`config.mk`:
```
export PLATFORM = ihp-sg13g2
export DESIGN_NAME = rast_tri_feeder_flat
export DESIGN_NICKNAME = d
export VERILOG_FILES = /design/src/rtl/rast_tri_feeder_if.sv /design/src/rtl/rast_tri_feeder.sv /design/src/flat_wrapper.sv
export SDC_FILE = /design/constraint.sdc
export NUM_CORES = 1
export LEC_CHECK = 0
export BUFFER_PORTS_ARGS = -buffer_cell sg13g2_buf_2
export CORE_ASPECT_RATIO = 1.25
export CORE_UTILIZATION = 40
export CTS_CLUSTER_SIZE = 8
export DETAILED_ROUTE_END_ITERATION = 10
export PLACE_DENSITY = 0.66
export SETUP_SLACK_MARGIN = 0.5
export SLEW_MARGIN = 20
export SYNTH_ARGS = -nofsm -noshare
export SYNTH_HDL_FRONTEND = slang
export SYNTH_SLANG_ARGS = --single-unit
```
`constraint.sdc`:
```
create_clock -name clk -period 1.3 [get_ports clk]
set_clock_uncertainty 0.1 [all_clocks]
set_input_delay 0.065 -clock clk [delete_from_list [all_inputs] [get_ports clk]]
set_output_delay 0.065 -clock clk [all_outputs]
set_load 0.01 [all_outputs]
```
`src/rtl/rast_tri_feeder_if.sv`:
```
// Bus bundles for rast_tri_feeder:
//   rast_geom_if - geometry-stage push side (triangle/quad entries, valid/ready).
//   rast_r10_if  - rasteriser R10 triangle bus (valid, halt_RnnnnL back-pressure).
// The master modport is the side that launches the data.

interface rast_geom_if #(
   parameter int SIGFIG = 24,
   parameter int VERTS  = 4,
   parameter int AXIS   = 3,
   parameter int COLORS = 3
);
   logic signed [SIGFIG-1:0] in_tri_S   [VERTS][AXIS];
   logic        [SIGFIG-1:0] in_color_U [COLORS];
   logic                     in_quad_H;
   logic                     in_valid_H;
   logic                     in_ready_H;

   modport master (
      output in_tri_S, in_color_U, in_quad_H, in_valid_H,
      input  in_ready_H
   );
   modport slave (
      input  in_tri_S, in_color_U, in_quad_H, in_valid_H,
      output in_ready_H
   );
endinterface

interface rast_r10_if #(
   parameter int SIGFIG = 24,
   parameter int AXIS   = 3,
   parameter int COLORS = 3
);
   logic signed [SIGFIG-1:0] tri_R10S   [3][AXIS];
   logic        [SIGFIG-1:0] color_R10U [COLORS];
   logic                     validTri_R10H;
   logic                     halt_RnnnnL;

   modport master (
      output tri_R10S, color_R10U, validTri_R10H,
      input  halt_RnnnnL
   );
   modport slave (
      input  tri_R10S, color_R10U, validTri_R10H,
      output halt_RnnnnL
   );
endinterface

```
`src/rtl/rast_tri_feeder.sv`:
```
// rast_tri_feeder: buffers triangle/quad entries from the geometry stage in a
// DEPTH-entry FIFO and presents one three-vertex triangle per transfer on the
// rasteriser R10 bus. Also holds the screen/MSAA configuration registers.
// Optional macro RAST_FEEDER_QUAD_EN: when defined, quad entries are split
// into (v0,v1,v2) then (v0,v2,v3) through the EMIT1 state; otherwise every
// entry yields exactly one triangle and in_quad_H / vertex slot 3 are ignored.

module rast_tri_feeder #(
   parameter int SIGFIG = 24,
   parameter int RADIX  = 10,
   parameter int VERTS  = 4,
   parameter int AXIS   = 3,
   parameter int COLORS = 3,
   parameter int DEPTH  = 4
) (
   input  logic                           clk,
   input  logic                           rst,
   rast_geom_if.slave                     geom,
   rast_r10_if.master                     r10,
   input  logic signed [SIGFIG-1:0]       cfg_screen_w_S,
   input  logic signed [SIGFIG-1:0]       cfg_screen_h_S,
   input  logic        [6:0]              cfg_msaa_U,
   input  logic                           cfg_load_H,
   output logic                           cfg_err_H,
   output logic signed [1:0][SIGFIG-1:0]  screen_RnnnnS,
   output logic        [3:0]              subSample_RnnnnU,
   output logic        [1:0]              ss_w_lg2_RnnnnS,
   output logic        [15:0]             tri_count_U,
   output logic                           idle_H
);

   localparam int PTR_W = $clog2(DEPTH);
   localparam int CNT_W = PTR_W + 1;
   localparam logic [CNT_W-1:0]        FULL_CNT   = CNT_W'(DEPTH);
   localparam logic signed [SIGFIG-1:0] SCREEN_RST = SIGFIG'(512 << RADIX);

`ifdef RAST_FEEDER_QUAD_EN
   localparam int SLOTS = VERTS;
   typedef enum logic {EMIT0 = 1'b0, EMIT1 = 1'b1} state_t;
`else
   localparam int SLOTS = 3;
   typedef enum logic {EMIT0 = 1'b0} state_t;
`endif

   // FIFO storage and bookkeeping
   logic signed [SIGFIG-1:0] mem_tri   [DEPTH][SLOTS][AXIS];
   logic        [SIGFIG-1:0] mem_color [DEPTH][COLORS];
   logic [PTR_W-1:0]         wr_ptr, rd_ptr;
   logic [CNT_W-1:0]         count;
   logic                     fifo_empty;
   logic                     push, pop, load, sel_alt;
   logic                     head_quad;
   state_t                   state, state_nxt;

   // Config decode
   logic                     msaa_ok;
   logic [3:0]               ss_dec;
   logic [1:0]               lg2_dec;

   assign fifo_empty      = (count == '0);
   assign geom.in_ready_H = (count < FULL_CNT);
   assign push            = geom.in_valid_H && geom.in_ready_H;
   assign idle_H          = fifo_empty && !r10.validTri_R10H;

`ifdef RAST_FEEDER_QUAD_EN
   logic mem_quad [DEPTH];
   assign head_quad = mem_quad[rd_ptr];

   // Quad flag storage, written alongside the vertex data.
   always_ff @(posedge clk) begin
      if (push) mem_quad[wr_ptr] <= geom.in_quad_H;
   end
`else
   logic unused_in;
   assign head_quad = 1'b0;

   // Quad flag and vertex slots above 2 have no effect without quad splitting.
   always_comb begin
      unused_in = geom.in_quad_H;
      for (int v = 3; v < VERTS; v++)
         for (int a = 0; a < AXIS; a++)
            unused_in = unused_in ^ (^geom.in_tri_S[v][a]);
   end
`endif

   // Entry storage, written at the write pointer on every accepted push.
   // NOTE: the storage array has no reset; count and pointers alone decide
   // which entries are live, so stale contents are never observed.
   always_ff @(posedge clk) begin
      if (push) begin
         for (int v = 0; v < SLOTS; v++)
            for (int a = 0; a < AXIS; a++)
               mem_tri[wr_ptr][v][a] <= geom.in_tri_S[v][a];
         for (int c = 0; c < COLORS; c++)
            mem_color[wr_ptr][c] <= geom.in_color_U[c];
      end
   end

   // Pointers wrap modulo DEPTH (power of two); a same-cycle push and pop
   // leaves the occupancy unchanged.
   // NOTE: sequential state uses non-blocking assignments only, so every
   // register samples pre-edge values regardless of statement order.
   always_ff @(posedge clk or negedge rst) begin
      if (!rst) begin
         wr_ptr <= '0;
         rd_ptr <= '0;
         count  <= '0;
      end else begin
         if (push) wr_ptr <= wr_ptr + 1'b1;
         if (pop)  rd_ptr <= rd_ptr + 1'b1;
         case ({push, pop})
            2'b10:   count <= count + 1'b1;
            2'b01:   count <= count - 1'b1;
            default: count <= count;
         endcase
      end
   end

   // Split FSM state register.
   always_ff @(posedge clk or negedge rst) begin
      if (!rst) state <= EMIT0;
      else      state <= state_nxt;
   end

   // Split FSM next state: the output register loads only while the
   // rasteriser is accepting, so a halted bus freezes everything.
   // NOTE: every signal driven here gets a default first, so no path can
   // leave one unassigned and infer a latch.
   always_comb begin
      state_nxt = state;
      load      = 1'b0;
      pop       = 1'b0;
      sel_alt   = 1'b0;
      if (r10.halt_RnnnnL && !fifo_empty) begin
         load = 1'b1;
`ifdef RAST_FEEDER_QUAD_EN
         case (state)
            EMIT0: begin
               if (head_quad) state_nxt = EMIT1;
               else           pop       = 1'b1;
            end
            EMIT1: begin
               sel_alt   = 1'b1;
               pop       = 1'b1;
               state_nxt = EMIT0;
            end
            default: state_nxt = EMIT0;
         endcase
`else
         pop = head_quad | 1'b1;
`endif
      end
   end

   // R10 output register: (v0,v1,v2) normally, (v0,v2,v3) for a quad's
   // second half; holds while halt_RnnnnL is low.
   always_ff @(posedge clk or negedge rst) begin
      if (!rst) begin
         r10.validTri_R10H <= 1'b0;
         for (int s = 0; s < 3; s++)
            for (int a = 0; a < AXIS; a++)
               r10.tri_R10S[s][a] <= '0;
         for (int c = 0; c < COLORS; c++)
            r10.color_R10U[c] <= '0;
      end else if (r10.halt_RnnnnL) begin
         r10.validTri_R10H <= load;
         if (load) begin
            for (int a = 0; a < AXIS; a++) begin
               r10.tri_R10S[0][a] <= mem_tri[rd_ptr][0][a];
               r10.tri_R10S[1][a] <= sel_alt ? mem_tri[rd_ptr][2][a]
                                             : mem_tri[rd_ptr][1][a];
               r10.tri_R10S[2][a] <= sel_alt ? mem_tri[rd_ptr][SLOTS-1][a]
                                             : mem_tri[rd_ptr][2][a];
            end
            for (int c = 0; c < COLORS; c++)
               r10.color_R10U[c] <= mem_color[rd_ptr][c];
         end
      end
   end

   // Transfer counter, wraps at 16 bits.
   always_ff @(posedge clk or negedge rst) begin
      if (!rst)                                        tri_count_U <= '0;
      else if (r10.validTri_R10H && r10.halt_RnnnnL)   tri_count_U <= tri_count_U + 16'd1;
   end

   // MSAA decode: legal sample counts map to a one-hot interval and log2 width.
   always_comb begin
      msaa_ok = 1'b1;
      ss_dec  = 4'b0100;
      lg2_dec = 2'd1;
      case (cfg_msaa_U)
         7'd1:    begin ss_dec = 4'b1000; lg2_dec = 2'd0; end
         7'd4:    begin ss_dec = 4'b0100; lg2_dec = 2'd1; end
         7'd16:   begin ss_dec = 4'b0010; lg2_dec = 2'd2; end
         7'd64:   begin ss_dec = 4'b0001; lg2_dec = 2'd3; end
         default: msaa_ok = 1'b0;
      endcase
   end

   // Config registers: a load is taken only while idle with a legal MSAA
   // value; anything else latches the sticky error and changes nothing.
   always_ff @(posedge clk or negedge rst) begin
      if (!rst) begin
         screen_RnnnnS[0] <= SCREEN_RST;
         screen_RnnnnS[1] <= SCREEN_RST;
         subSample_RnnnnU <= 4'b0100;
         ss_w_lg2_RnnnnS  <= 2'd1;
         cfg_err_H        <= 1'b0;
      end else if (cfg_load_H) begin
         if (idle_H && msaa_ok) begin
            screen_RnnnnS[0] <= cfg_screen_w_S;
            screen_RnnnnS[1] <= cfg_screen_h_S;
            subSample_RnnnnU <= ss_dec;
            ss_w_lg2_RnnnnS  <= lg2_dec;
         end else begin
            cfg_err_H <= 1'b1;
         end
      end
   end

endmodule
```
`src/flat_wrapper.sv`:
```
// flat-port wrapper written by rule: the top's interface ports become plain ports
module rast_tri_feeder_flat 
#(
   parameter int SIGFIG = 24,
   parameter int RADIX  = 10,
   parameter int VERTS  = 4,
   parameter int AXIS   = 3,
   parameter int COLORS = 3,
   parameter int DEPTH  = 4
)
  (clk, rst, cfg_screen_w_S, cfg_screen_h_S, cfg_msaa_U, cfg_load_H, cfg_err_H, screen_RnnnnS, subSample_RnnnnU, ss_w_lg2_RnnnnS, tri_count_U, idle_H, geom_in_tri_S, geom_in_color_U, geom_in_quad_H, geom_in_valid_H, geom_in_ready_H, r10_tri_R10S, r10_color_R10U, r10_validTri_R10H, r10_halt_RnnnnL);
  rast_geom_if #(.SIGFIG(SIGFIG), .VERTS(VERTS), .AXIS(AXIS), .COLORS(COLORS)) geom_i ();
  rast_r10_if #(.SIGFIG(SIGFIG), .AXIS(AXIS), .COLORS(COLORS)) r10_i ();
  input  logic clk;
  input  logic rst;
  input  logic signed [SIGFIG-1:0] cfg_screen_w_S;
  input  logic signed [SIGFIG-1:0] cfg_screen_h_S;
  input  logic        [6:0] cfg_msaa_U;
  input  logic cfg_load_H;
  output logic cfg_err_H;
  output logic signed [1:0][SIGFIG-1:0] screen_RnnnnS;
  output logic        [3:0] subSample_RnnnnU;
  output logic        [1:0] ss_w_lg2_RnnnnS;
  output logic        [15:0] tri_count_U;
  output logic idle_H;
  input wire logic [$bits(geom_i.in_tri_S)-1:0] geom_in_tri_S;
  input wire logic [$bits(geom_i.in_color_U)-1:0] geom_in_color_U;
  input wire logic [$bits(geom_i.in_quad_H)-1:0] geom_in_quad_H;
  input wire logic [$bits(geom_i.in_valid_H)-1:0] geom_in_valid_H;
  output wire logic [$bits(geom_i.in_ready_H)-1:0] geom_in_ready_H;
  output wire logic [$bits(r10_i.tri_R10S)-1:0] r10_tri_R10S;
  output wire logic [$bits(r10_i.color_R10U)-1:0] r10_color_R10U;
  output wire logic [$bits(r10_i.validTri_R10H)-1:0] r10_validTri_R10H;
  input wire logic [$bits(r10_i.halt_RnnnnL)-1:0] r10_halt_RnnnnL;
  assign geom_i.in_tri_S = {>>{geom_in_tri_S}};
  assign geom_i.in_color_U = {>>{geom_in_color_U}};
  assign geom_i.in_quad_H = geom_in_quad_H;
  assign geom_i.in_valid_H = geom_in_valid_H;
  assign geom_in_ready_H = geom_i.in_ready_H;
  assign r10_tri_R10S = {>>{r10_i.tri_R10S}};
  assign r10_color_R10U = {>>{r10_i.color_R10U}};
  assign r10_validTri_R10H = r10_i.validTri_R10H;
  assign r10_i.halt_RnnnnL = r10_halt_RnnnnL;
  rast_tri_feeder #(.SIGFIG(SIGFIG), .RADIX(RADIX), .VERTS(VERTS), .AXIS(AXIS), .COLORS(COLORS), .DEPTH(DEPTH)) u_core (.clk(clk), .rst(rst), .geom(geom_i), .r10(r10_i), .cfg_screen_w_S(cfg_screen_w_S), .cfg_screen_h_S(cfg_screen_h_S), .cfg_msaa_U(cfg_msaa_U), .cfg_load_H(cfg_load_H), .cfg_err_H(cfg_err_H), .screen_RnnnnS(screen_RnnnnS), .subSample_RnnnnU(subSample_RnnnnU), .ss_w_lg2_RnnnnS(ss_w_lg2_RnnnnS), .tri_count_U(tri_count_U), .idle_H(idle_H));
endmodule
```
`ihp-sg13g2_excerpts/config.mk`:
```
# From ihp-sg13g2/config.mk (excerpt)
# The design's config.mk overrides what is set with ?=.
export DONT_USE_CELLS += \
sg13g2_lgcp_1 \
sg13g2_sighold \
sg13g2_slgcp_1 \
sg13g2_dfrbp_2
export IO_PLACER_V ?= Metal2
export IO_PLACER_H ?= Metal3
export CORE_MARGIN ?= 17.5
export PLACE_DENSITY ?= 0.65
export MIN_ROUTING_LAYER    ?= Metal2
export MAX_ROUTING_LAYER    ?= Metal5
```
`ihp-sg13g2_excerpts/tech.lef`:
```
# From ihp-sg13g2/lef/sg13g2_tech.lef (excerpt)
LAYER Metal2
  TYPE ROUTING ;
  DIRECTION VERTICAL ;
  PITCH 0.48 ;
  WIDTH 0.20 ;
END Metal2
LAYER Metal3
  TYPE ROUTING ;
  DIRECTION HORIZONTAL ;
  PITCH 0.42 ;
  WIDTH 0.20 ;
END Metal3
LAYER Metal4
  TYPE ROUTING ;
  DIRECTION VERTICAL ;
  PITCH 0.48 ;
  WIDTH 0.20 ;
END Metal4
LAYER Metal5
  TYPE ROUTING ;
  DIRECTION HORIZONTAL ;
  PITCH 0.42 ;
  WIDTH 0.20 ;
END Metal5
# From ihp-sg13g2/lef/sg13g2_stdcell.lef (excerpt)
SITE CoreSite
  CLASS CORE ;
  SIZE 0.48 BY 3.78 ;
END CoreSite
```
`ihp-sg13g2_excerpts/setRC.tcl`:
```
# From ihp-sg13g2/setRC.tcl (excerpt)
# kohm/um and pF/um, for estimates until the routed wires are extracted.
set_layer_rc -layer Metal2 -resistance 2.53519E-03 -capacitance 1.69121E-04
set_layer_rc -layer Metal3 -resistance 1.54329E-03 -capacitance 1.82832E-04
set_layer_rc -layer Metal4 -resistance 6.31424E-04 -capacitance 1.66454E-04
set_layer_rc -layer Metal5 -resistance 6.84051E-04 -capacitance 8.57431E-05
set_wire_rc -signal -resistance 2.07259E-03 -capacitance 1.73072E-04
set_wire_rc -clock -resistance 2.48603E-03 -capacitance 1.44812E-04
```
`ihp-sg13g2_excerpts/cells.lib`:
```
/* Excerpt of the cell library that the flow read, with its values unchanged. Cells: for some kinds
   of gate, the type with the most instances after synthesis of the first run. It also covers part
   of the worst setup path after layout of the first run. Delay tables are given for some arcs of
   that path. Other cells, attributes and tables are omitted. */
/* ihp-sg13g2/lib/sg13g2_stdcell_typ_1p20V_25C.lib */
library (sg13g2_stdcell_typ_1p20V_25C) {
  delay_model : table_lookup;
  capacitive_load_unit (1,pf);
  leakage_power_unit : "1pW";
  time_unit : "1ns";
  voltage_unit : "1V";
  nom_temperature : 25;
  nom_voltage : 1.2;
  operating_conditions (sg13g2_stdcell_typ_1p20V_25C) {
    process : 1;
    temperature : 25;
    voltage : 1.2;
  }
  lu_table_template (TIMING_DELAY_7x7ds1) {
    variable_1 : input_net_transition;
    variable_2 : total_output_net_capacitance;
  }
  cell (sg13g2_buf_16) {
    area : 45.36;
    pin (X) {
      direction : "output";
      function : "A";
      max_capacitance : 4.8;
      timing () {
        related_pin : "A";
        timing_sense : positive_unate;
        timing_type : combinational;
        cell_fall (TIMING_DELAY_7x7ds1) {
          index_1 ("0.0186, 0.0966, 0.174, 0.3294, 0.6408, 1.263, 2.5074");
          index_2 ("0.001, 0.3744, 0.624, 1.0368, 1.728, 2.88, 4.8");
          values ( \
            "0.0631229, 0.12956, 0.165312, 0.223308, 0.320019, 0.480939, 0.749005", \
            "0.100157, 0.167888, 0.203552, 0.261638, 0.358405, 0.519348, 0.78702", \
            "0.124746, 0.194519, 0.230303, 0.288416, 0.385101, 0.546034, 0.813954", \
            "0.160312, 0.234926, 0.270804, 0.328902, 0.425571, 0.586231, 0.854067", \
            "0.208986, 0.292811, 0.329244, 0.386726, 0.482565, 0.643289, 0.910704", \
            "0.26891, 0.367907, 0.406347, 0.464199, 0.560185, 0.719694, 0.985989", \
            "0.346639, 0.465055, 0.50836, 0.569306, 0.66554, 0.826143, 1.0922" \
          );
        }
      }
    }
    pin (A) {
      direction : "input";
      capacitance : 0.0170499;
    }
  }
  cell (sg13g2_buf_8) {
    area : 23.5872;
    cell_leakage_power : 692.69;
    pin (X) {
      direction : "output";
      function : "A";
      max_capacitance : 2.4;
    }
    pin (A) {
      direction : "input";
      capacitance : 0.00856578;
    }
  }
  cell (sg13g2_dfrbpq_1) {
    area : 48.9888;
    cell_leakage_power : 510.516;
    pin (Q) {
      direction : "output";
      function : "IQ";
      max_capacitance : 0.3;
    }
    pin (CLK) {
      direction : "input";
      capacitance : 0.00276968;
    }
    pin (D) {
      direction : "input";
      capacitance : 0.00141962;
    }
    pin (RESET_B) {
      direction : "input";
      capacitance : 0.00508666;
    }
    ff (IQ,IQN) {
      clear : "RESET_B'";
      clocked_on : "CLK";
      next_state : "D";
    }
  }
  cell (sg13g2_dfrbpq_2) {
    area : 50.8032;
    pin (Q) {
      direction : "output";
      function : "IQ";
      max_capacitance : 0.6;
      timing () {
        related_pin : "CLK";
        timing_sense : non_unate;
        timing_type : rising_edge;
        cell_fall (TIMING_DELAY_7x7ds1) {
          index_1 ("0.0186, 0.0966, 0.174, 0.3294, 0.6408, 1.263, 2.5074");
          index_2 ("0.001, 0.0468, 0.078, 0.1296, 0.216, 0.36, 0.6");
          values ( \
            "0.166796, 0.229169, 0.264228, 0.321604, 0.417295, 0.576601, 0.841756", \
            "0.204373, 0.266674, 0.301771, 0.359087, 0.454836, 0.614001, 0.879566", \
            "0.229688, 0.291984, 0.327085, 0.384473, 0.480137, 0.639458, 0.904642", \
            "0.266348, 0.328652, 0.363775, 0.42114, 0.516847, 0.676008, 0.941281", \
            "0.317347, 0.379652, 0.414753, 0.472102, 0.567793, 0.727, 0.992259", \
            "0.386113, 0.448498, 0.483598, 0.540978, 0.636648, 0.795895, 1.06114", \
            "0.47277, 0.535037, 0.570129, 0.627507, 0.723248, 0.882508, 1.14765" \
          );
        }
      }
    }
    pin (CLK) {
      direction : "input";
      capacitance : 0.00277906;
    }
    pin (D) {
      direction : "input";
      capacitance : 0.00142328;
    }
    pin (RESET_B) {
      direction : "input";
      capacitance : 0.00513072;
    }
    ff (IQ,IQN) {
      clear : "RESET_B'";
      clocked_on : "CLK";
      next_state : "D";
    }
  }
  cell (sg13g2_mux2_1) {
    area : 18.144;
    cell_leakage_power : 246.339;
    pin (X) {
      direction : "output";
      function : "(!S*A0)+(S*A1)";
      max_capacitance : 0.3;
    }
    pin (A0) {
      direction : "input";
      capacitance : 0.00278055;
    }
    pin (A1) {
      direction : "input";
      capacitance : 0.00288461;
    }
    pin (S) {
      direction : "input";
      capacitance : 0.00505031;
    }
  }
}
```
* The excerpt's cells in the synthesized netlist of the first run
** Instances and area
- dfrbpq_1 :: number 1519, total area 74414.0 um2
- mux2_1 :: number 1490, total area 27034.6 um2
- buf_8 :: number 85, total area 2004.9 um2
- buf_16 :: number 33, total area 1496.9 um2
- types not in the excerpt (29) :: number 545, total area 13798.4 um2
- total :: number 3672, total area 118748.8 um2

* Slew, load and delay along the final worst setup path of the first run
Extracted parasitics: loads include the wires, and delays are computed at the effective capacitance, not at the whole load.
** Launch
- Path type :: reg-to-reg
- Launch clock arrival :: 0.4467 ns
** Arcs
- dfrbpq_2 :: pins CLK->Q, edges rise->fall, wire delay to the input 0.0000 ns, input slew 0.0255 ns, fanout 2, output load 0.0202 pF, arc delay 0.1962 ns, output arrival 0.6428 ns
- buf_8 :: pins A->X, edges fall->fall, wire delay to the input 0.0002 ns, input slew 0.0435 ns, fanout 2, output load 0.0193 pF, arc delay 0.0814 ns, output arrival 0.7244 ns
- buf_8 :: pins A->X, edges fall->fall, wire delay to the input 0.0002 ns, input slew 0.0234 ns, fanout 3, output load 0.0158 pF, arc delay 0.0705 ns, output arrival 0.7952 ns
- nor3_2 :: pins C->Y, edges fall->rise, wire delay to the input 0.0001 ns, input slew 0.0215 ns, fanout 2, output load 0.0105 pF, arc delay 0.0901 ns, output arrival 0.8854 ns
- nor2b_2 :: pins A->Y, edges rise->fall, wire delay to the input 0.0001 ns, input slew 0.1009 ns, fanout 3, output load 0.0247 pF, arc delay 0.0832 ns, output arrival 0.9687 ns
- buf_2 :: pins A->X, edges fall->fall, wire delay to the input 0.0002 ns, input slew 0.0616 ns, fanout 1, output load 0.0105 pF, arc delay 0.0940 ns, output arrival 1.0628 ns
- buf_8 :: pins A->X, edges fall->fall, wire delay to the input 0.0001 ns, input slew 0.0298 ns, fanout 2, output load 0.0485 pF, arc delay 0.0846 ns, output arrival 1.1475 ns
- buf_16 :: pins A->X, edges fall->fall, wire delay to the input 0.0018 ns, input slew 0.0329 ns, fanout 5, output load 0.1454 pF, arc delay 0.0902 ns, output arrival 1.2396 ns
- buf_16 :: pins A->X, edges fall->fall, wire delay to the input 0.0003 ns, input slew 0.0430 ns, fanout 2, output load 0.0439 pF, arc delay 0.0822 ns, output arrival 1.3221 ns
- buf_16 :: pins A->X, edges fall->fall, wire delay to the input 0.0008 ns, input slew 0.0246 ns, fanout 6, output load 0.0827 pF, arc delay 0.0798 ns, output arrival 1.4027 ns
- buf_16 :: pins A->X, edges fall->fall, wire delay to the input 0.0013 ns, input slew 0.0306 ns, fanout 8, output load 0.0527 pF, arc delay 0.0778 ns, output arrival 1.4818 ns
- mux2_1 :: pins S->X, edges fall->rise, wire delay to the input 0.0008 ns, input slew 0.0256 ns, fanout 1, output load 0.0065 pF, arc delay 0.1356 ns, output arrival 1.6182 ns
** At the end point
- Arrival time :: 1.6183 ns
- Data required time :: 1.5301 ns
- Setup slack :: -0.0883 ns

==> flow_metrics.py, run 1 <==
metrics = {
    "timing": {
        "period_minus_slack_ns": 1.388,
        "layout_setup_ws_ns": -0.08826,
        "slew_headroom_pct": 79.46,
        "rsz0062_at_grt": "yes",
        "fmax_mhz": 720.3,
        "fin_tns_setup_ns": -18.03,
        "slew_violations": 0,
        "final_hold_viol_count": 0,
        "drv_fanout": 1,
        "post-route-period-util_pct": 106.8,
        "tightest_slew_ns": 0.5149,
        "finalSetupViolations": 645,
    },
    "placed_design": {
        "dp_hpwl_um": 176600,
        "routabilityCongestion": 0.5494,
        "postPlaceCellArea_sq_um": 138500,
        "post-place-ws_ns": -0.3518,
        "portBuffers": 709,
    },
    "clock_tree": {
        "clockBufferDepth": 4,
        "cts.sinks": 1519,
        "numCtsBuffers": 239,
        "root_buffer": "buf_16",
        "cts_tree": "built",
        "h-tree-depth": 5,
        "clock_latency_ns": 0.45,
        "cts.clk_slew.worst_paths_ns": 0.03,
    },
    "finish": {
        "postLayoutCellArea_sq_um": 170200,
        "final_nets": 7334,
        "fill_cells": 13320,
        "drive_above_1_share_pct": 22.40,
        "final_util_pct": 57.80,
        "area_delta_synth_final_pct": 43.29,
        "antenna_cells": 0,
    },
    "global_route": {
        "grt.total_usage_pct": 9.160,
        "grt_max_degree": 17,
        "gr-total-overflow": 0,
        "first_global_vias": 43730,
        "grt_pass1_wl_um": 358300,
        "antenna_found_initial": 3,
    },
    "critical_path": {
        "cp_cell_sequence": "buf_8 -> buf_8 -> nor3_2 -> nor2b_2 -> buf_2 -> buf_8 -> buf_16 -> buf_16 -> buf_16 -> buf_16 -> mux2_1",
        "cp-startpoint": "u_core.count[2]$_DFFE_PN0P_",
        "cp.required_ns": 1.53,
        "critical-path-slowest-cell": "dfrbpq_2",
        "cp_data_arrival_time_ns": 1.62,
        "cp-start-kind": "register",
        "cp_max_fo": 8,
        "reg2reg_from": "u_core.count[2]$_DFFE_PN0P_",
        "endpoint_kind": "register",
        "path_class": "reg -> reg",
        "cpPeakStageDelay_ns": 0.20,
        "crit_path_frequent_cell": "buf_16",
    },
    "synth": {
        "synth.area.mux_share_pct": 32.09,
        "synth-seq-cells": 1519,
        "synthTopCellsByArea": "dfrbpq_1 63%, mux2_1 23%, mux4_1 9.2%",
        "synth_top_area_cell": "dfrbpq_1",
        "yosysUniqueCellTypes": 33,
        "netlist_area_sq_um": 118700,
        "yosysMostFrequentCell": "dfrbpq_1",
        "yosysWarnings": 1,
        "syn_avg_cell_area_sq_um": 32.34,
        "synth-compound-area-share_pct": 0.1008,
        "synth_comb_area_leader": "multiplexers",
        "yosys-top-cells-count": "1519 x dfrbpq_1, 1490 x mux2_1, 288 x mux4_1, 85 x buf_8, 67 x buf_4",
        "synthSimpleGateAreaFrac_pct": 0.4584,
        "ys_seq_area_share_pct": 62.67,
        "synth_top_cell_area_share_pct": 62.67,
        "syn_inst": 3672,
        "ys.flop_type": "dfrbpq_1",
        "synthXorXnorAreaFrac_pct": 0.2934,
    },
    "detailed_routing": {
        "drt-total-wl_um": 246800,
        "avgRoutedWirePerCell_um": 35.69,
        "routed_via_density": 5.678,
        "drt-metal2-wl_um": 134700,
        "wl_metal4_um": 2065,
        "drtIter0Drc": 1634,
        "dr_wl_metal3_um": 110000,
        "via_count": 39260,
        "antenna_left": 0,
        "drcViolationCount": 0,
        "drtPass1Iterations": 5,
    },
    "floorplan": {
        "die_w_um": 522.3,
        "row_count": 160,
        "tapCellCount": 0,
        "dieHeight_um": 644.2,
        "start_util_pct": 40.34,
        "die_area_sq_um": 336500,
        "core_area_sq_um": 294400,
        "pin_count": 783,
    },
    "power": {
        "p_leak_nw": 9713,
        "ir_drop_mv": 22.60,
        "p_per_area_nw_per_um2": 1174,
    },
    "worst_hold_path": {
        "hold_start": "cfg_msaa_U[1]",
        "hold_path_class": "in -> reg",
    },
    "run": {
        "drv_cap": 0,
    },
    "outcome": {
        "violations": "fanout limit, setup timing",
        "status": "complete, but fails checks",
    },
}
report_power, final:
group	switching [mW]	internal, mW	total [mW]
sequential	8.01	94.6	103
clock	14.1	27.0	41.1
combinational	18.6	37.4	56.0
total	40.8	159	200
metrics by stage:
step	std cells	hold WS, ns	power [mW]
final	6914	0.05495	199.7
after global routing	6914	-0.1251	207.1
after CTS	6812	-0.1993	198.2
after detailed placement	5828	0.1553	152.3
after global placement	5823	0.1568	151.2
after floorplan	4823	0.06201	137.0
critical path: cells and delay by family (launching register included):
family / cells / cell delay [ns]
flip-flops: 1 / 0.20
buffers and inverters: 8 / 0.65
AND/OR/NAND/NOR: 2 / 0.17
multiplexers: 1 / 0.14
logic make-up (layout without fill, tap and decap cells):
kind of cell	after synthesis	after routing
flops	1519	1519
mux	1783	1783
other cells	1	1152
compound gates	11	11
xor+xnor	24	24
simple gates	56	56
buf+inv	278	2369
flip-flops by register name, summed over array words and instances, names as in the netlist:
signal / count
u_core.mem_tri: 864
u_core.mem_color: 288
u_core.r10.tri_R10S: 216
u_core.r10.color_R10U: 72
u_core.screen_RnnnnS: 48
u_core.tri_count_U: 16
u_core.subSample_RnnnnU: 4
u_core.count: 3
u_core.rd_ptr: 2
u_core.ss_w_lg2_RnnnnS: 2
u_core.wr_ptr: 2
u_core.cfg_err_H: 1
u_core.r10.validTri_R10H: 1
worst paths after layout:
check,to,slack [ns],cells past startpoint
worst max register to register,u_core.r10.tri_R10S[70]$_DFFE_PN0P_,-0.09,11
worst min register to register,u_core.tri_count_U[14]$_DFFE_PN0P_,0.21,1
max in group asynchronous,u_core.r10.color_R10U[55]$_DFFE_PN0P_,0.05,5
worst min-delay path,u_core.screen_RnnnnS[45]$_DFFE_PN0P_,0.05,6
worst max-delay path,u_core.r10.tri_R10S[70]$_DFFE_PN0P_,-0.09,11
min in group asynchronous,u_core.r10.tri_R10S[119]$_DFFE_PN0P_,0.08,4
per-layer routing:
layer,track usage [%],vias up,part of all wire (%)
Metal2,22.15,18320,55
Metal4,0.05001,4,0.84
Metal3,15.02,328,45
Metal5,0,-,0.011
Metal1,-,20600,-
layout by cell type, fill, tap and decap left out, types with 16 or more instances in the layout:
cell type / instances
buf_1: 151
buf_16: 537
buf_2: 785
buf_4: 30
buf_8: 170
dfrbpq_1: 1514
dlygate4sd3_1: 679
inv_1: 16
mux2_1: 1490
mux4_1: 288
tiehi: 1152
xnor2_1: 19
final cells by class:
cell class	count	area (sq um)	share of cell area (%)
Sequential cell	1519	74420	43.74
Multi-Input combinational cell	1874	39160	23.01
Timing Repair Buffer	2111	37180	21.85
Clock buffer	241	10930	6.424
Tie cell	1152	8361	4.914
Inverter	16	99.79	0.05865
Clock inverter	1	5.443	0.003199
timing repair:
| action | 4_1_cts | 5_1_grt |
|---|---|---|
| setup buffers | 70 | 95 |
| gates cloned | 0 | 0 |
| endpoints found under the setup margin | 1877 | 2091 |
| endpoints found under the hold margin | 1280 | 60 |
| pin swaps | 6 | 6 |
| resized for setup | 283 | 277 |
| hold buffers | 672 | 7 |
(Power assumes the default switching activity.)
==> inputs of run 2 (changes only) <==
--- a/config.mk
+++ b/config.mk
@@ -10,9 +10,10 @@
 export CORE_UTILIZATION = 40
 export CTS_CLUSTER_SIZE = 8
 export DETAILED_ROUTE_END_ITERATION = 10
+export GPL_TIMING_DRIVEN = 0
 export PLACE_DENSITY = 0.66
 export SETUP_SLACK_MARGIN = 0.5
-export SLEW_MARGIN = 20
+export SKIP_CTS_REPAIR_TIMING = 1
 export SYNTH_ARGS = -nofsm -noshare
 export SYNTH_HDL_FRONTEND = slang
 export SYNTH_SLANG_ARGS = --single-unit
==> flow_metrics.py, run 2 (synthesized netlist as in run 1, its figures left out) <==
metrics = {
    "placed_design": {
        "routabilityCongestion": 0.5430,
        "dp_hpwl_um": 192700,
        "portBuffers": 705,
    },
    "critical_path": {
        "endpoint_kind": "register",
        "cp-start-kind": "register",
        "path_class": "reg -> reg",
        "cp_data_arrival_time_ns": 1.83,
        "cp_cell_sequence": "buf_16 -> buf_1 -> nor4_2 -> buf_2 -> nand3_1 -> a21oi_2 -> buf_16 -> buf_16 -> buf_16 -> buf_16 -> mux2_1",
        "cp_max_fo": 8,
        "critPathTopFamily": "buffers and inverters",
        "path_buf_inv": 7,
        "crit_path_frequent_cell": "buf_16",
        "critical-path-slowest-cell": "dfrbpq_2",
        "cpPeakStageDelay_ns": 0.19,
        "cp.required_ns": 1.52,
    },
    "power": {
        "ir_drop_mv": 35.90,
        "p_leak_nw": 9844,
        "p_per_area_nw_per_um2": 1190,
    },
    "finish": {
        "largest-register": "u_core.mem_tri",
        "final_nets": 7173,
        "area_delta_synth_final_pct": 39.02,
        "drive_above_1_share_pct": 21.50,
        "reg.largest.list": "u_core.mem_tri (864), u_core.mem_color (288), u_core.r10.tri_R10S (216)",
        "fill_cells": 13890,
        "final_cell_mix": "1515 x dfrbpq_1, 1490 x mux2_1, 1152 x tiehi",
        "final_common_cell": "dfrbpq_1",
        "largest_reg_flops": 864,
    },
    "timing": {
        "whs_ns": -0.2535,
        "slew_violations": 0,
        "fmax_mhz": 620.5,
        "post-route-period-util_pct": 124.0,
        "fin_tns_setup_ns": -180.83,
        "slew_headroom_pct": 80.76,
        "tightest_slew_ns": 0.4825,
        "finalSetupViolations": 1291,
        "rsz0062_at_grt": "yes",
        "period_minus_slack_ns": 1.612,
        "drv_fanout": 1,
        "layout_setup_ws_ns": -0.3117,
        "final_hold_viol_count": 9,
    },
    "floorplan": {
        "die_area_sq_um": 336500,
        "tapCellCount": 0,
        "dieHeight_um": 644.2,
        "pin_count": 783,
        "start_util_pct": 40.34,
        "row_count": 160,
        "die_w_um": 522.3,
        "core_area_sq_um": 294400,
    },
    "detailed_routing": {
        "antenna_left": 0,
        "drt-metal2-wl_um": 136800,
        "drtIter0Drc": 1565,
        "routed_via_density": 5.779,
        "dr_wl_metal3_um": 121700,
        "avgRoutedWirePerCell_um": 38.73,
        "drcViolationCount": 0,
        "via_count": 39030,
        "drt-total-wl_um": 261600,
        "drtPass1Iterations": 5,
        "wl_metal4_um": 2853,
    },
    "run": {
        "drv_cap": 0,
    },
    "clock_tree": {
        "h-tree-depth": 5,
        "cts.sinks": 1519,
        "clock_latency_ns": 0.45,
        "clockBufferDepth": 4,
        "cts_tree": "built",
        "root_buffer": "buf_16",
        "cts.clk_slew.worst_paths_ns": 0.03,
        "numCtsBuffers": 239,
    },
    "outcome": {
        "violations": "hold timing, fanout limit, setup timing",
        "status": "complete, but fails checks",
    },
    "global_route": {
        "antenna_found_initial": 7,
        "first_global_vias": 40540,
        "grt_max_degree": 17,
        "grt_pass1_wl_um": 353500,
        "grt.total_usage_pct": 9.368,
        "gr-total-overflow": 0,
    },
    "worst_hold_path": {
        "hold_path_class": "in -> reg",
    },
}
run 2: cell count changes in the layout (fill, tap and decap cells not counted), sizes merged:
| cell | previous run | this run |
|---|---|---|
| dlygate4sd3 | 679 | 638 |
| antennanp | 0 | 1 |
| buf | 1673 | 1553 |
run 2: per-stage QoR:
stage,total power [mW],cells,utilization [%],setup WS (ns),instance area (sq um)
2_1_floorplan,137.0,4823,-,0.03394,131500
3_3_place_gp,150.5,5528,46.83,-5.114,137800
3_5_place_dp,152.8,5804,47.51,-1.085,139900
4_1_cts,194.1,6046,51.22,-1.034,150800
5_1_grt,203.8,6754,56.08,-0.3863,165100
6_report,196.4,6754,56.08,-0.3117,165100
run 2: final timing paths:
check                                                  start  slack [ns]                              endpoint  cells past startpoint
worst max-delay path             u_core.count[2]$_DFFE_PN0P_       -0.31  u_core.screen_RnnnnS[38]$_DFFE_PN0P_                     11
worst min-delay path                      geom_in_tri_S[274]       -0.25      u_core.mem_tri[2][202]$_DFFE_PP_                      2
worst max register to register   u_core.count[2]$_DFFE_PN0P_       -0.31  u_core.screen_RnnnnS[38]$_DFFE_PN0P_                     11
worst min register to register  u_core.cfg_err_H$_DFFE_PN0P_        0.20          u_core.cfg_err_H$_DFFE_PN0P_                      1
max in group asynchronous                                rst       -0.21    u_core.tri_count_U[12]$_DFFE_PN0P_                      7
min in group asynchronous                                rst        0.14  u_core.r10.tri_R10S[120]$_DFFE_PN0P_                      4
run 2: routing by layer:
metal	GRT usage, %	share of wire (%)	up-vias
Metal1	-	-	20230
Metal2	21.63	52	18430
Metal3	16.19	47	359
Metal4	0.04391	1.1	18
Metal5	0	0.071	-
run 2: layout make-up:
class	instances	area [sq um]	share of cell area, %
buffer	262	9504	5.757
tie	1152	8361	5.064
sequential	1519	74420	45.08
antenna	1	5.443	0.003297
clock buffer	241	10930	6.622
clock inverter	1	5.443	0.003297
inverter	16	92.53	0.05605
multi-input combinational	1874	39160	23.72
timing repair buffer	1688	22610	13.69
run 2: power by group:
part	switching, mW	total [mW]	internal [mW]
logic	18.0	52.9	34.9
clock network	14.2	41.2	27.0
registers	7.76	102	94.6
==> inputs of run 3 (changes only) <==
--- a/config.mk
+++ b/config.mk
@@ -7,7 +7,9 @@
 export LEC_CHECK = 0
 export BUFFER_PORTS_ARGS = -buffer_cell sg13g2_buf_2
 export CORE_ASPECT_RATIO = 1.25
+export CORE_MARGIN = 20
 export CORE_UTILIZATION = 40
+export CTS_BUF_LIST = sg13g2_buf_8
 export CTS_CLUSTER_SIZE = 8
 export DETAILED_ROUTE_END_ITERATION = 10
 export GPL_TIMING_DRIVEN = 0
==> flow_metrics.py, run 3 (synthesized netlist as in run 1, its figures left out) <==
metrics = {
    "timing": {
        "final_hold_viol_count": 0,
        "slew_headroom_pct": 79.01,
        "drv_fanout": 1,
        "post-route-period-util_pct": 124.5,
        "layout_setup_ws_ns": -0.3186,
        "period_minus_slack_ns": 1.619,
        "whs_ns": 0.1278,
        "rsz0062_at_grt": "yes",
        "finalSetupViolations": 1351,
        "slew_violations": 0,
        "tightest_slew_ns": 0.5263,
        "fmax_mhz": 617.8,
    },
    "floorplan": {
        "row_count": 160,
        "core_area_sq_um": 294400,
        "tapCellCount": 0,
        "pin_count": 783,
        "dieHeight_um": 649.2,
        "die_w_um": 527.3,
        "start_util_pct": 40.34,
        "die_area_sq_um": 342300,
    },
    "placed_design": {
        "post-place-ws_ns": -1.105,
        "dp_cells": 5804,
        "postPlaceCellArea_sq_um": 139900,
        "portBuffers": 705,
        "dp_hpwl_um": 194500,
        "routabilityCongestion": 0.5772,
    },
    "run": {
        "drv_cap": 0,
    },
    "finish": {
        "reg.largest.list": "u_core.mem_tri (864), u_core.mem_color (288), u_core.r10.tri_R10S (216)",
        "instances_no_fill": 6836,
        "largest-register": "u_core.mem_tri",
        "final_util_pct": 55.03,
        "antenna_cells": 0,
        "postLayoutCellArea_sq_um": 162000,
        "final_cell_mix": "1515 x dfrbpq_1, 1490 x mux2_1, 1152 x tiehi",
        "final_nets": 7252,
        "final_common_cell": "dfrbpq_1",
        "fill_cells": 14130,
        "largest_reg_flops": 864,
        "area_delta_synth_final_pct": 36.41,
        "drive_above_1_share_pct": 21.94,
    },
    "power": {
        "p_leak_nw": 9929,
        "ir_drop_mv": 33.83,
        "p_per_area_nw_per_um2": 1122,
    },
    "detailed_routing": {
        "via_count": 38960,
        "wl_metal4_um": 1919,
        "dr_wl_metal3_um": 122000,
        "drt-metal2-wl_um": 139200,
        "drtPass1Iterations": 5,
        "antenna_left": 0,
        "top_layer": "Metal5",
        "drcViolationCount": 0,
        "drtIter0Drc": 1502,
        "avgRoutedWirePerCell_um": 38.49,
        "routed_via_density": 5.700,
        "drt-total-wl_um": 263100,
    },
    "global_route": {
        "antenna_found_initial": 5,
        "gr-total-overflow": 0,
        "grt.total_usage_pct": 9.199,
        "grt_max_degree": 17,
        "first_global_vias": 40350,
        "grt_pass1_wl_um": 354200,
    },
    "clock_tree": {
        "h-tree-depth": 5,
        "cts.sinks": 1519,
        "cts.clk_slew.worst_paths_ns": 0.03,
        "numCtsBuffers": 240,
        "cts_tree": "built",
        "clockBufferDepth": 4,
        "root_buffer": "buf_8",
        "clock_latency_ns": 0.52,
    },
    "critical_path": {
        "cp_max_fo": 8,
        "path_class": "reg -> reg",
        "cp_data_arrival_time_ns": 1.90,
        "cp.required_ns": 1.58,
        "endpoint_kind": "register",
        "cp-start-kind": "register",
    },
    "outcome": {
        "status": "complete, but fails checks",
        "violations": "fanout limit, setup timing",
    },
    "worst_hold_path": {
        "hold_path_class": "in -> reg",
    },
}
==> run 3: worst max-delay path: stages (launching register included) <==
cell,delay [ns]
dfrbpq_2,0.20
buf_16,0.08
buf_16,0.07
nor4_2,0.08
buf_2,0.13
nand3_1,0.15
a21oi_2,0.14
buf_16,0.11
buf_16,0.09
buf_16,0.08
buf_16,0.07
mux2_1,0.18
==> run 3: area by class of cell <==
type | count | area, sq um | area share [%]
flip-flops and latches | 1519 | 74420 | 45.94
multi-input cells | 1874 | 39160 | 24.18
repair buffers | 1766 | 24700 | 15.25
plain buffers | 262 | 9507 | 5.869
tie cells | 1152 | 8361 | 5.162
clock buffers | 242 | 5708 | 3.524
inverters | 16 | 92.53 | 0.05713
clock inverters | 5 | 29.03 | 0.01792
==> run 3: final timing paths <==
path | from | endpoint | slack [ns] | depth (start not counted)
min reg2reg | u_core.tri_count_U[13]$_DFFE_PN0P_ | u_core.tri_count_U[13]$_DFFE_PN0P_ | 0.21 | 1
max | u_core.count[0]$_DFFE_PN0P_ | u_core.screen_RnnnnS[40]$_DFFE_PN0P_ | -0.32 | 11
min in group asynchronous | rst | u_core.r10.tri_R10S[8]$_DFFE_PN0P_ | 0.24 | 3
max reg2reg | u_core.count[0]$_DFFE_PN0P_ | u_core.screen_RnnnnS[40]$_DFFE_PN0P_ | -0.32 | 11
min | geom_in_tri_S[260] | u_core.mem_tri[3][188]$_DFFE_PP_ | 0.13 | 3
max in group asynchronous | rst | u_core.screen_RnnnnS[10]$_DFFE_PN0P_ | -0.19 | 6
==> run 3: per-layer routing <==
layer   global-route usage, %  up-vias
Metal1                      -    20410
Metal2                  21.29    18240
Metal3                  15.90      303
Metal4                0.04901        8
Metal5                      0        -
==> run 3: power by group <==
| part | internal [mW] | switching [mW] |
|---|---|---|
| clock | 13.7 | 11.9 |
| sequential | 94.4 | 7.78 |
| combinational | 35.6 | 18.2 |
| total | 144 | 37.9 |
==> run 3: per-stage QoR <==
step | power [mW] | setup TNS (ns)
after floorplan | 137.0 | 0
after global placement | 150.6 | -1672.70
after detailed placement | 153.0 | -629.74
after CTS | 178.6 | -519.95
after global routing | 189.0 | -297.86
final | 181.7 | -174.98
